<file path="config.mk">
export PLATFORM = asap7
export DESIGN_NAME = fifo_rd_stream_flat
export DESIGN_NICKNAME = d
export VERILOG_FILES = /design/src/rtl/fifo_rd_stream_if.sv /design/src/rtl/fifo_rd_stream.sv /design/src/flat_wrapper.sv
export SDC_FILE = /design/constraint.sdc
export NUM_CORES = 1
export LEC_CHECK = 0
export BUFFER_PORTS_ARGS = -buffer_cell BUFx2_ASAP7_75t_R
export CAP_MARGIN = 20
export CORE_MARGIN = 1
export CORE_UTILIZATION = 40
export CORNER = TC
export CTS_CLUSTER_SIZE = 25
export DETAILED_ROUTE_END_ITERATION = 6
export GPL_TIMING_DRIVEN = 0
export PLACE_DENSITY = 0.6
export SLEW_MARGIN = 10
export SYNTH_ARGS = -nofsm -noshare
export SYNTH_HDL_FRONTEND = slang
export SYNTH_SLANG_ARGS = --single-unit
</file>
<file path="constraint.sdc">
# times in ps, capacitances in fF
create_clock -name rclk -period 240 [get_ports rclk]
set_input_delay 12 -clock rclk [delete_from_list [all_inputs] [get_ports rclk]]
set_output_delay 12 -clock rclk [all_outputs]
set_load 2 [all_outputs]
</file>
<file path="src/rtl/fifo_rd_stream_if.sv">
// FIFO pop side and valid/ready stream side of the read adapter, bundled as one interface.
// master = the adapter (pops the FIFO, drives the stream); slave = FIFO plus stream consumer.
interface fifo_rd_stream_if #(
  parameter int DW = 4
);
  logic          fifo_empty;
  logic [DW-1:0] fifo_dat;
  logic          fifo_ren;
  logic          m_valid;
  logic          m_ready;
  logic [DW-1:0] m_data;

  modport master (
    input  fifo_empty, fifo_dat, m_ready,
    output fifo_ren, m_valid, m_data
  );

  modport slave (
    output fifo_empty, fifo_dat, m_ready,
    input  fifo_ren, m_valid, m_data
  );
endinterface

</file>
<file path="src/rtl/fifo_rd_stream.sv">
// Read-side adapter: turns a registered-data FIFO pop interface into a full-throughput valid/ready stream.
// Optional accepted-word counter (cnt_clr/rd_cnt) is built only when FIFO_RD_CNT_EN is defined.
module fifo_rd_stream #(
  parameter int DW = 4,
  parameter int CW = 16
) (
  input  logic            rclk,
  input  logic            rst_i,
`ifdef FIFO_RD_CNT_EN
  input  logic            cnt_clr,
  output logic [CW-1:0]   rd_cnt,
`endif
  fifo_rd_stream_if.master s
);

  logic [DW-1:0] buf0, buf1;
  logic [1:0]    occ;
  logic          infl;
  logic          pop;
  logic [1:0]    occ_pop;
  logic [1:0]    occ_nxt;
  logic          credit;

  assign pop     = (occ != 2'd0) & s.m_ready;
  assign occ_pop = occ - {1'b0, pop};
  assign occ_nxt = occ_pop + {1'b0, infl};
  // A new pop is allowed only if the word it returns will find a free slot.
  assign credit  = (occ_nxt < 2'd2);

  assign s.fifo_ren = ~rst_i & ~s.fifo_empty & credit;
  assign s.m_valid  = (occ != 2'd0);
  assign s.m_data   = buf0;

  // Buffer stage: shift on pop, then append the arriving word behind whatever remains.
  always_ff @(posedge rclk or posedge rst_i) begin
    if (rst_i) begin
      occ  <= 2'd0;
      infl <= 1'b0;
      buf0 <= '0;
      buf1 <= '0;
    end else begin
      infl <= s.fifo_ren;
      occ  <= occ_nxt;
      // Head only advances when a second entry exists, so an emptied buffer keeps m_data.
      if (pop && (occ == 2'd2))
        buf0 <= buf1;
      if (infl) begin
        if (occ_pop == 2'd0)
          buf0 <= s.fifo_dat;
        else
          buf1 <= s.fifo_dat;
      end
    end
  end

`ifdef FIFO_RD_CNT_EN
  always_ff @(posedge rclk or posedge rst_i) begin
    if (rst_i)
      rd_cnt <= '0;
    else if (cnt_clr)
      rd_cnt <= '0;
    else if (pop)
      rd_cnt <= rd_cnt + 1'b1;
  end
`endif

endmodule
</file>
<file path="src/flat_wrapper.sv">
// flat-port wrapper written by rule: the top's interface ports become plain ports
module fifo_rd_stream_flat 
#(
  parameter int DW = 4,
  parameter int CW = 16
)
  (rclk, rst_i, s_fifo_empty, s_fifo_dat, s_m_ready, s_fifo_ren, s_m_valid, s_m_data);
  fifo_rd_stream_if #(.DW(DW)) s_i ();
  input  logic rclk;
  input  logic rst_i;
  input wire logic [$bits(s_i.fifo_empty)-1:0] s_fifo_empty;
  input wire logic [$bits(s_i.fifo_dat)-1:0] s_fifo_dat;
  input wire logic [$bits(s_i.m_ready)-1:0] s_m_ready;
  output wire logic [$bits(s_i.fifo_ren)-1:0] s_fifo_ren;
  output wire logic [$bits(s_i.m_valid)-1:0] s_m_valid;
  output wire logic [$bits(s_i.m_data)-1:0] s_m_data;
  assign s_i.fifo_empty = s_fifo_empty;
  assign s_i.fifo_dat = s_fifo_dat;
  assign s_i.m_ready = s_m_ready;
  assign s_fifo_ren = s_i.fifo_ren;
  assign s_m_valid = s_i.m_valid;
  assign s_m_data = s_i.m_data;
  fifo_rd_stream #(.DW(DW), .CW(CW)) u_core (.rclk(rclk), .rst_i(rst_i), .s(s_i));
endmodule
</file>
Yosys cells after proc, flatten, opt, wreduce, memory -nomap -nowiden
Index checks and enable logic that the tools add are counted.

cells by class
  $add $sub $neg = 2
  multiply operators = 0
  div/mod/pow operators = 0
  order comparisons = 1
  eq/ne operators = 1
  shift-type cells = 0
  multiplexer cells = 3
  bitwise operators = 6
  reduce and logical (&&, ||, !) cells = 4

operators with widths
  operator                                     count
  4-bit two-way mux                            3
  1-bit bitwise AND                            3
  1-bit inverter                               3
  2-bit by 1-bit adder with 2-bit output       1
  2-bit == test (second input constant)        1
  2-bit zero test                              1
  2-bit < comparator (second input constant)   1
  2-bit AND reduction                          1
  2-bit nonzero test                           1
  2-bit by 1-bit subtractor with 2-bit output  1
  1-bit logical AND                            1

storage, ports and cells
  bits in registers = 11
  bits in latches = 0
  RAM bits = 0
  bits in read-only memories = 0
  output and inout bits = 6
  memories kept = 0

Depth between registers and ports, before layout
Gate-level depths: netlist of the first run.

  depth in word-level cells = 6
  depth in mapped cells = 5
  depth with buffers taken out = 3

Worst setup path after synthesis of the first run
OpenSTA, ideal clock, no wires.

  path kind = flip-flop to flip-flop
  start point = register u_core.occ[0]
  end point = register u_core.infl
  setup time = 27.9 ps
  arrival time = 187.8 ps
  data required time = 212.1 ps
  setup slack = 24.3 ps
  stages on the path, launching flop included = 6
  path buffers = 2
  clock period less this slack = 215.7 ps
  cells stage by stage = DFFASRHQNx1 > BUFx4f > OR4x1 > OA211x2 > BUFx6f > NOR3x2

between the ends
  longest elaborated chain between the ends = 6

ends and longest elaborated chain
  item                                             line                  source
  from (decl)                                      fifo_rd_stream.sv:17  logic [1:0] occ;
  from (signal assigned)                           fifo_rd_stream.sv:43  occ <= occ_nxt;
  2-bit nonzero test                               fifo_rd_stream.sv:24  assign pop = (occ != 2'd0) & s.m_ready;
  1-bit bitwise AND                                fifo_rd_stream.sv:24
  2-bit by 1-bit subtractor with 2-bit output (*)  fifo_rd_stream.sv:25  assign occ_pop = occ - {1'b0, pop};
  2-bit by 1-bit adder with 2-bit output (*)       fifo_rd_stream.sv:26  assign occ_nxt = occ_pop + {1'b0, infl};
  net u_core.occ_nxt[1]                            fifo_rd_stream.sv:21  logic [1:0] occ_nxt;
  2-bit < comparator (*)                           fifo_rd_stream.sv:28  assign credit = (occ_nxt < 2'd2);
  1-bit bitwise AND (*)                            fifo_rd_stream.sv:30  assign s.fifo_ren = ~rst_i & ~s.fifo_empty & credit;
  net s_fifo_ren                                   flat_wrapper.sv:14    output wire logic [$bits(s_i.fifo_ren)-1:0] s_fifo_ren;
  to (signal assigned)                             fifo_rd_stream.sv:42  infl <= s.fifo_ren;
  to (decl)                                        fifo_rd_stream.sv:18  logic infl;

The timed path passes the listed nets; every way through them passes the cells marked *.
A chain may end at the register's enable or synchronous reset.

Worst setup path in the final report of the first run
  start point = register u_core.occ[0]
  end point = output s_fifo_ren

between the ends
  longest elaborated chain between the ends = 6

ends and longest elaborated chain
  item                                             line
  2-bit nonzero test                               fifo_rd_stream.sv:24
  1-bit bitwise AND                                fifo_rd_stream.sv:24
  2-bit by 1-bit subtractor with 2-bit output (*)  fifo_rd_stream.sv:25
  2-bit by 1-bit adder with 2-bit output (*)       fifo_rd_stream.sv:26
  2-bit < comparator (*)                           fifo_rd_stream.sv:28
  1-bit bitwise AND (*)                            fifo_rd_stream.sv:30
  to (decl)                                        flat_wrapper.sv:14

Mark *: on every way between the ends. The rest lies on a longest branch, timed or not.

==> metrics.log, run 1 <==
[metrics] status: finished clean
[metrics] endpoint kind of the worst setup timing path: output port
[metrics] share of final-layout standard cells stronger than drive strength 1: 51.06%
[metrics] Rel. slew slack: 71.96%
[metrics] CTS max path bufs: 2
[metrics] global-route wire length before repair: 262 um
[metrics] average wire length per cell after detail routing: 1.190 um
[metrics] FF-to-FF End: u_core.s.m_data[2]
[metrics] clock slew at the register clock pins of the worst setup and hold paths: 21 ps
[metrics] leading post-synthesis cells by cell area: DFFASRHQNx1_ASAP7_75t_R (48%), OA21x2_ASAP7_75t_R (7.0%), OA33x2_ASAP7_75t_R (6.7%)
[metrics] HPWL after detailed placement: 108.6 um
[metrics] library cells used by synthesis: 18
[metrics] max-capacitance violation count: 0
[metrics] Final Net Count: 103
[metrics] mean instance size in the synthesized netlist: 0.1580 um2
[metrics] fraction of synthesized cell area taken by the top area cell type: 47.99%
[metrics] CTS Buf Count: 3
[metrics] clock tree from TritonCTS: built
[metrics] start point of the critical path: u_core.occ[0]
[metrics] static power due to leakage: 8.772 nW
[metrics] grt ovf: 0
[metrics] number of top-level design ports: 14
[metrics] DRC violations left: 0
[metrics] number of register bits inferred by synthesis: 11
[metrics] area of the die: 44.36 um2
[metrics] clock sink count: 11
[metrics] final worst-path cycle share: 98.37%
[metrics] fin. max-slew vios: 0
[metrics] pin count of the biggest net entering global routing: 12
[metrics] die span in x: 6.660 um
[metrics] overall via count from detail_route: 631
[metrics] setup repair after global routing missed its margin: yes
[metrics] Hold Path Cell Cnt: 4
[metrics] post-synthesis to final-layout area growth: 41.61%
[metrics] Worst Setup EP: s_fifo_ren
[metrics] startpoint types: flip-flop
[metrics] Worst-Skew Late Latency: 40 ps
[metrics] Setup Skew: 1.866 ps
[metrics] count of antenna-violating nets left after detailed routing: 0
[metrics] CTS Root Buffer Type: BUFx2_ASAP7_75t_R
[metrics] Global Route Usage Sum: 4.885%
[metrics] minimum setup slack among reg-to-reg paths: 26 ps
[metrics] Peak VDD IR: 4496 uV
[metrics] Vert. Die Dim: 6.660 um
[metrics] initial core utilization: 43.82%
[metrics] via count of the first global-routing pass: 652
[metrics] number of H-tree levels: 1
[metrics] maximum achievable frequency: 4236 MHz
[metrics] number of optimization iterations in the first detailed-route pass: 4
[metrics] data arrival time of the critical path: 224 ps
[metrics] P per Cell Area: 16,190 nW/um2
[metrics] standard cell core area: 19.83 um2
[metrics] hold violation count in the final report: 0
[metrics] async set or reset register ratio after synthesis: 100.0%
[metrics] Critical Path RT: 228 ps
[metrics] antenna diode count: 0
[metrics] Final Critical Period: 236.1 ps
[metrics] row count: 16
[metrics] most common library cell in the layout ignoring fill and taps: BUFx2_ASAP7_75t_R
[metrics] commonest cells after routing, fill and taps aside: BUFx2_ASAP7_75t_R (23), DFFASRHQNx1_ASAP7_75t_R (11), TIEHIx1_ASAP7_75t_R (11), INVx1_ASAP7_75t_R (10), BUFx3_ASAP7_75t_R (7)
[metrics] Syn Inst Count: 55
[metrics] sequential share of the synthesized area: 47.99%
[metrics] routability congestion estimate from global placement: 0.5171
[metrics] type of the tightest min-delay check: in2reg
[metrics] via/cell ratio: 5.008
[metrics] Final Setup Violations: 0
[metrics] PortBufs: 13
[metrics] post-synth design cell area: 8.690 um2
[metrics] Worst Tran Pin Value: 89.73 ps
[metrics] critical path class: reg2out
[metrics] post-synth top area cell: DFFASRHQNx1_ASAP7_75t_R
[metrics] Top FF cell, synth: DFFASRHQNx1_ASAP7_75t_R
[metrics] Detailed Route WL: 150 um
[metrics] Core Util, Final: 62.06%
[metrics] setup tns final: 0 ps
[metrics] Synth warnings: 1
[metrics] maximum fanout along the worst path: 4
[metrics] Worst Reg2Reg Path Length in Cells: 5
[metrics] source of the worst register-to-register timing path: u_core.occ[0]
[metrics] iteration-0 DRC count of the detailed router: 12
critical path, cell delays in order, from the launching register on:
cell	delay [ps]
DFFASRHQNx1_ASAP7_75t_R	64
BUFx3_ASAP7_75t_R	27
OAI21x1_ASAP7_75t_R	12
OA211x2_ASAP7_75t_R	46
NOR3x2_ASAP7_75t_R	15
BUFx6f_ASAP7_75t_R	19
per-stage QoR:
| step | power (mW) | instance area (um2) | cells | hold WS (ps) | worst slack [ps] |
|---|---|---|---|---|---|
| final | 0.1993 | 12.31 | 126 | 7.621 | 3.902 |
| after global routing | 0.2078 | 12.31 | 126 | 6.484 | -5.077 |
| after CTS | 0.2014 | 12.06 | 124 | 6.948 | -10.59 |
| after detailed placement | 0.1585 | 11.01 | 110 | 28.26 | 13.73 |
| after global placement | 0.1581 | 11.01 | 110 | 28.13 | 13.13 |
| after floorplan | 0.1407 | 9.127 | 65 | 12.40 | 24.32 |
what timing repair did:
item,CTS,global route
setup endpoints to repair,1,1
setup buffers,5,3
cloned,0,0
gates resized for setup,2,3
pin swaps,3,2
hold buffers,7,0
endpoints found under the hold margin,16,0
cell usage after synthesis, types with 2 or more instances:
cell                     instances
OA21x2_ASAP7_75t_R               6
OA33x2_ASAP7_75t_R               4
OAI21x1_ASAP7_75t_R              5
NAND2x1_ASAP7_75t_R              2
BUFx6f_ASAP7_75t_R               2
INVx1_ASAP7_75t_R               10
DFFASRHQNx1_ASAP7_75t_R         11
AOI21x1_ASAP7_75t_R              5
flip-flops by register name (all words and copies together), names as in the netlist:
signal,flops
u_core.buf1,4
u_core.infl,1
u_core.occ,2
u_core.s.m_data,4
cell families after synthesis:
| family | Yosys count | share of synthesized area [%] |
|---|---|---|
| buf+inv | 14 | 10.57 |
| compound gates | 22 | 30.20 |
| xor+xnor | 1 | 1.846 |
| simple gates | 6 | 8.893 |
| other cells | 1 | 0.5034 |
| flops | 11 | 47.99 |
worst min path at each step:
stage	from	end
global placement	s_fifo_empty	u_core.infl
finish	s_fifo_dat[3]	u_core.buf1[3]
global route	s_fifo_dat[1]	u_core.buf1[1]
CTS	s_fifo_dat[2]	u_core.buf1[2]
detailed placement	s_fifo_empty	u_core.infl
floorplan	s_fifo_empty	u_core.infl
where the power goes:
part           leakage, nW  total (mW)  internal (mW)  switching (mW)
clock                0.273      0.0348         0.0169          0.0179
combinational         6.57      0.0788         0.0416          0.0372
sequential            1.93      0.0857         0.0743          0.0114
total                 8.77       0.199          0.133          0.0666
per-layer routing:
layer | track usage [%] | vias up | routed length [um]
M7 | 0 | - | 0
M6 | 0 | 0 | 0
M3 | 9.658 | 28 | 72
M1 | - | 255 | -
M2 | 9.634 | 337 | 58
M5 | 2.783 | 0 | 9
M4 | 2.039 | 11 | 10
area by class of cell:
class | instances | area, um2
Fill cell | 123 | 7.523
Sequential cell | 11 | 4.170
Multi-Input combinational cell | 29 | 3.558
Timing Repair Buffer | 27 | 2.143
Tap cell | 32 | 0.9331
Tie cell | 11 | 0.4811
Inverter | 10 | 0.4374
Clock buffer | 4 | 0.2916
Buffer | 2 | 0.2916
Note: power is estimated with default switching activity, not from simulation.
==> run 2, diff against run 1 <==
--- a/config.mk
+++ b/config.mk
@@ -7,12 +7,14 @@
 export LEC_CHECK = 0
 export BUFFER_PORTS_ARGS = -buffer_cell BUFx2_ASAP7_75t_R
 export CAP_MARGIN = 20
+export CORE_ASPECT_RATIO = 0.75
 export CORE_MARGIN = 1
 export CORE_UTILIZATION = 40
 export CORNER = TC
 export CTS_CLUSTER_SIZE = 25
 export DETAILED_ROUTE_END_ITERATION = 6
 export GPL_TIMING_DRIVEN = 0
+export HOLD_SLACK_MARGIN = 12.0
 export PLACE_DENSITY = 0.6
 export SLEW_MARGIN = 10
 export SYNTH_ARGS = -nofsm -noshare
==> run 2 against run 1 <==
Register-to-register slack got worse by 2 ps. Hold slack improved by 6.0 ps. Sequential share of layout area fell by 0.90 points. First-iteration DRC count rose to 2.5 times the previous value. Global-route usage barely moved. Wire length rose by 2.7%. Non-clock buffer count rose by 6. Flip-flop and latch count did not move. Clock-buffer cell count did not move. Critical path depth did not move. Critical endpoint unchanged. Largest power group unchanged. Highest routed layer unchanged.
==> metrics.log, run 2 (same netlist as run 1, synthesis figures left out) <==
[metrics] status: finished clean
[metrics] smallest hold slack: 13.61 ps (+5.987 ps)
[metrics] CTS max path bufs: 2 (unchanged)
[metrics] static power due to leakage: 9.247 nW (+5.4%)
[metrics] DRC violations left: 0 (unchanged)
[metrics] FF-to-FF End: u_core.s.m_data[0]
[metrics] startpoint types: flip-flop
[metrics] Core Util, Final: 62.55% (+0.50 points)
[metrics] Crit path largest cell delay: 65 ps (about the same)
[metrics] row count: 14 (-2)
[metrics] via/cell ratio: 5.328 (+6.4%)
[metrics] antenna diode count: 0 (unchanged)
[metrics] area of the multi-input gates: 3.558 um2 (unchanged)
[metrics] die span in x: 7.381 um (+11%)
[metrics] maximum achievable frequency: 4226 MHz (-0.23%)
[metrics] Peak VDD IR: 6031 uV (+34%)
[metrics] commonest cells after routing, fill and taps aside: BUFx2_ASAP7_75t_R (28), DFFASRHQNx1_ASAP7_75t_R (11), TIEHIx1_ASAP7_75t_R (11), INVx1_ASAP7_75t_R (10), BUFx3_ASAP7_75t_R (8)
[metrics] Final Net Count: 109 (+5.8%)
[metrics] Vert. Die Dim: 6.036 um (-9.4%)
[metrics] share of final-layout standard cells stronger than drive strength 1: 54.00% (+2.9 points)
[metrics] clock tree from TritonCTS: built
[metrics] number of top-level design ports: 14 (unchanged)
[metrics] source of the worst register-to-register timing path: u_core.occ[0]
[metrics] Critical Path RT: 228 ps (about the same)
[metrics] minimum setup slack among reg-to-reg paths: 23 ps (-2 ps)
[metrics] average wire length per cell after detail routing: 1.203 um (+1.1%)
[metrics] post-synthesis to final-layout area growth: 45.46%
[metrics] number of H-tree levels: 1 (unchanged)
[metrics] cells along the critical path: BUFx3, OAI21x1, OA211x2, NOR3x2, BUFx6f
[metrics] grt ovf: 0 (unchanged)
[metrics] count of antenna-violating nets left after detailed routing: 0 (unchanged)
[metrics] hold violation count in the final report: 0 (unchanged)
[metrics] CTS Buf Count: 3 (unchanged)
[metrics] standard cell core area: 20.21 um2 (+1.9%)
[metrics] CTS Root Buffer Type: BUFx2_ASAP7_75t_R
[metrics] Worst Tran Pin Value: 94.20 ps (+4.468 ps)
[metrics] via count of the first global-routing pass: 624 (-4.3%)
[metrics] maximum fanout along the worst path: 4 (unchanged)
[metrics] PortBufs: 13 (unchanged)
[metrics] HPWL after detailed placement: 110.8 um (+2.0%)
[metrics] total area of sequential cells: 4.170 um2 (unchanged)
[metrics] crit path max-delay cell type: DFFASRHQNx1_ASAP7_75t_R
[metrics] clock sink count: 11 (unchanged)
[metrics] worst setup slack after layout: 3.348 ps (-0.5544 ps)
[metrics] Setup Skew: 2.921 ps (+1.055 ps)
[metrics] number of optimization iterations in the first detailed-route pass: 2 (-2)
[metrics] data arrival time of the critical path: 225 ps (about the same)
[metrics] overall via count from detail_route: 682 (+8.1%)
[metrics] Detailed Route WL: 154 um (+2.7%)
[metrics] Worst Reg2Reg Path Length in Cells: 5 (unchanged)
[metrics] pre-CTS worst setup slack: 14.04 ps (+0.3135 ps)
[metrics] fin. max-slew vios: 0 (unchanged)
[metrics] setup repair after global routing missed its margin: yes
[metrics] Rel. slew slack: 70.56% (-1.4 points)
[metrics] initial core utilization: 43.00% (-0.82 points)
[metrics] Cells after DPL: 106 (-3.6%)
[metrics] count of placed standard cells in the final layout, fillers left out: 128 (+1.6%)
[metrics] max-capacitance violation count: 0 (unchanged)
[metrics] fill cell count: 112 (-8.9%)
[metrics] critical path class: reg2out
[metrics] Worst-Skew Late Latency: 40 ps (about the same)
[metrics] most common library cell in the layout ignoring fill and taps: BUFx2_ASAP7_75t_R
[metrics] type of the tightest min-delay check: in2async
[metrics] iteration-0 DRC count of the detailed router: 30 (+18)
[metrics] Global Route Usage Sum: 4.932% (+0.046 points)
[metrics] final worst-path cycle share: 98.61% (+0.23 points)
[metrics] routability congestion estimate from global placement: 0.5190 (+0.37%)
[metrics] endpoint kind of the worst setup timing path: output port
[metrics] pin count of the biggest net entering global routing: 12 (unchanged)
[metrics] global-route wire length before repair: 259 um (-1.1%)
[metrics] area of the die: 44.55 um2 (+0.44%)
[metrics] Final Setup Violations: 0 (unchanged)
[metrics] P per Cell Area: 15,900 nW/um2 (-1.8%)
[metrics] clock slew at the register clock pins of the worst setup and hold paths: 21 ps (about the same)
[metrics] Final Critical Period: 236.7 ps (+0.5544 ps)
run 2: cell count changes in the layout (fill, tap and decap cells not counted):
cell	previous run	this run
BUFx2_ASAP7_75t_R	23	28
BUFx3_ASAP7_75t_R	7	8
run 2: critical path: cells and delay by family, from the launching register on:
kind,cells,cell delay [ps]
AO/OA/AOI/OAI,2,58
buffers and inverters,2,46
flip-flops,1,65
AND/OR/NAND/NOR,1,15
run 2: worst max path at each step:
stage                             start           to  slack [ps]  depth (start not counted)
after floorplan           u_core.occ[0]  u_core.infl          24                          5
final                     u_core.occ[0]   s_fifo_ren           3                          5
after CTS                 u_core.occ[0]   s_fifo_ren         -12                          5
after global placement    u_core.occ[1]   s_fifo_ren          13                          6
after global routing      u_core.occ[1]   s_fifo_ren          -4                          4
after detailed placement  u_core.occ[1]   s_fifo_ren          14                          6
run 2: repair_timing:
action                                 CTS  global route
hold buffers                            12             0
pin swaps                                3             3
setup endpoints to repair                1             1
endpoints found under the hold margin   20             0
gates resized for setup                  2             3
setup buffers                            3             5
run 2: final cells by class:
class                           instances  share of cell area (%)
Buffer                                  2                   2.307
Clock buffer                            4                   2.307
Inverter                               10                   3.460
Multi-Input combinational cell         29                   28.14
Sequential cell                        11                   32.99
Tap cell                               28                   6.459
Tie cell                               11                   3.806
Timing Repair Buffer                   33                   20.53
run 2: report_power, final:
part           internal, mW  switching [mW]  leakage (nW)
logic                0.0430          0.0379          7.04
registers            0.0743          0.0115          1.93
clock network        0.0169          0.0174         0.273
total                 0.134          0.0668          9.25
run 2: through the flow:
stage          instance area, um2  power, mW  setup TNS [ps]
3_5_place_dp                10.89     0.1591               0
6_report                    12.64     0.2010               0
4_1_cts                     12.22     0.2006          -11.93
3_3_place_gp                10.89     0.1578               0
5_1_grt                     12.64     0.2087          -4.171
2_1_floorplan               9.127     0.1407               0
run 2: per-layer routing:
layer	share of wire, %	global-route usage, %	wire length, um
M7	0	0	0
M6	0	0	0
M5	4.5	1.494	7
M4	9.7	3.509	15
M3	45	8.618	70
M2	40	10.82	61
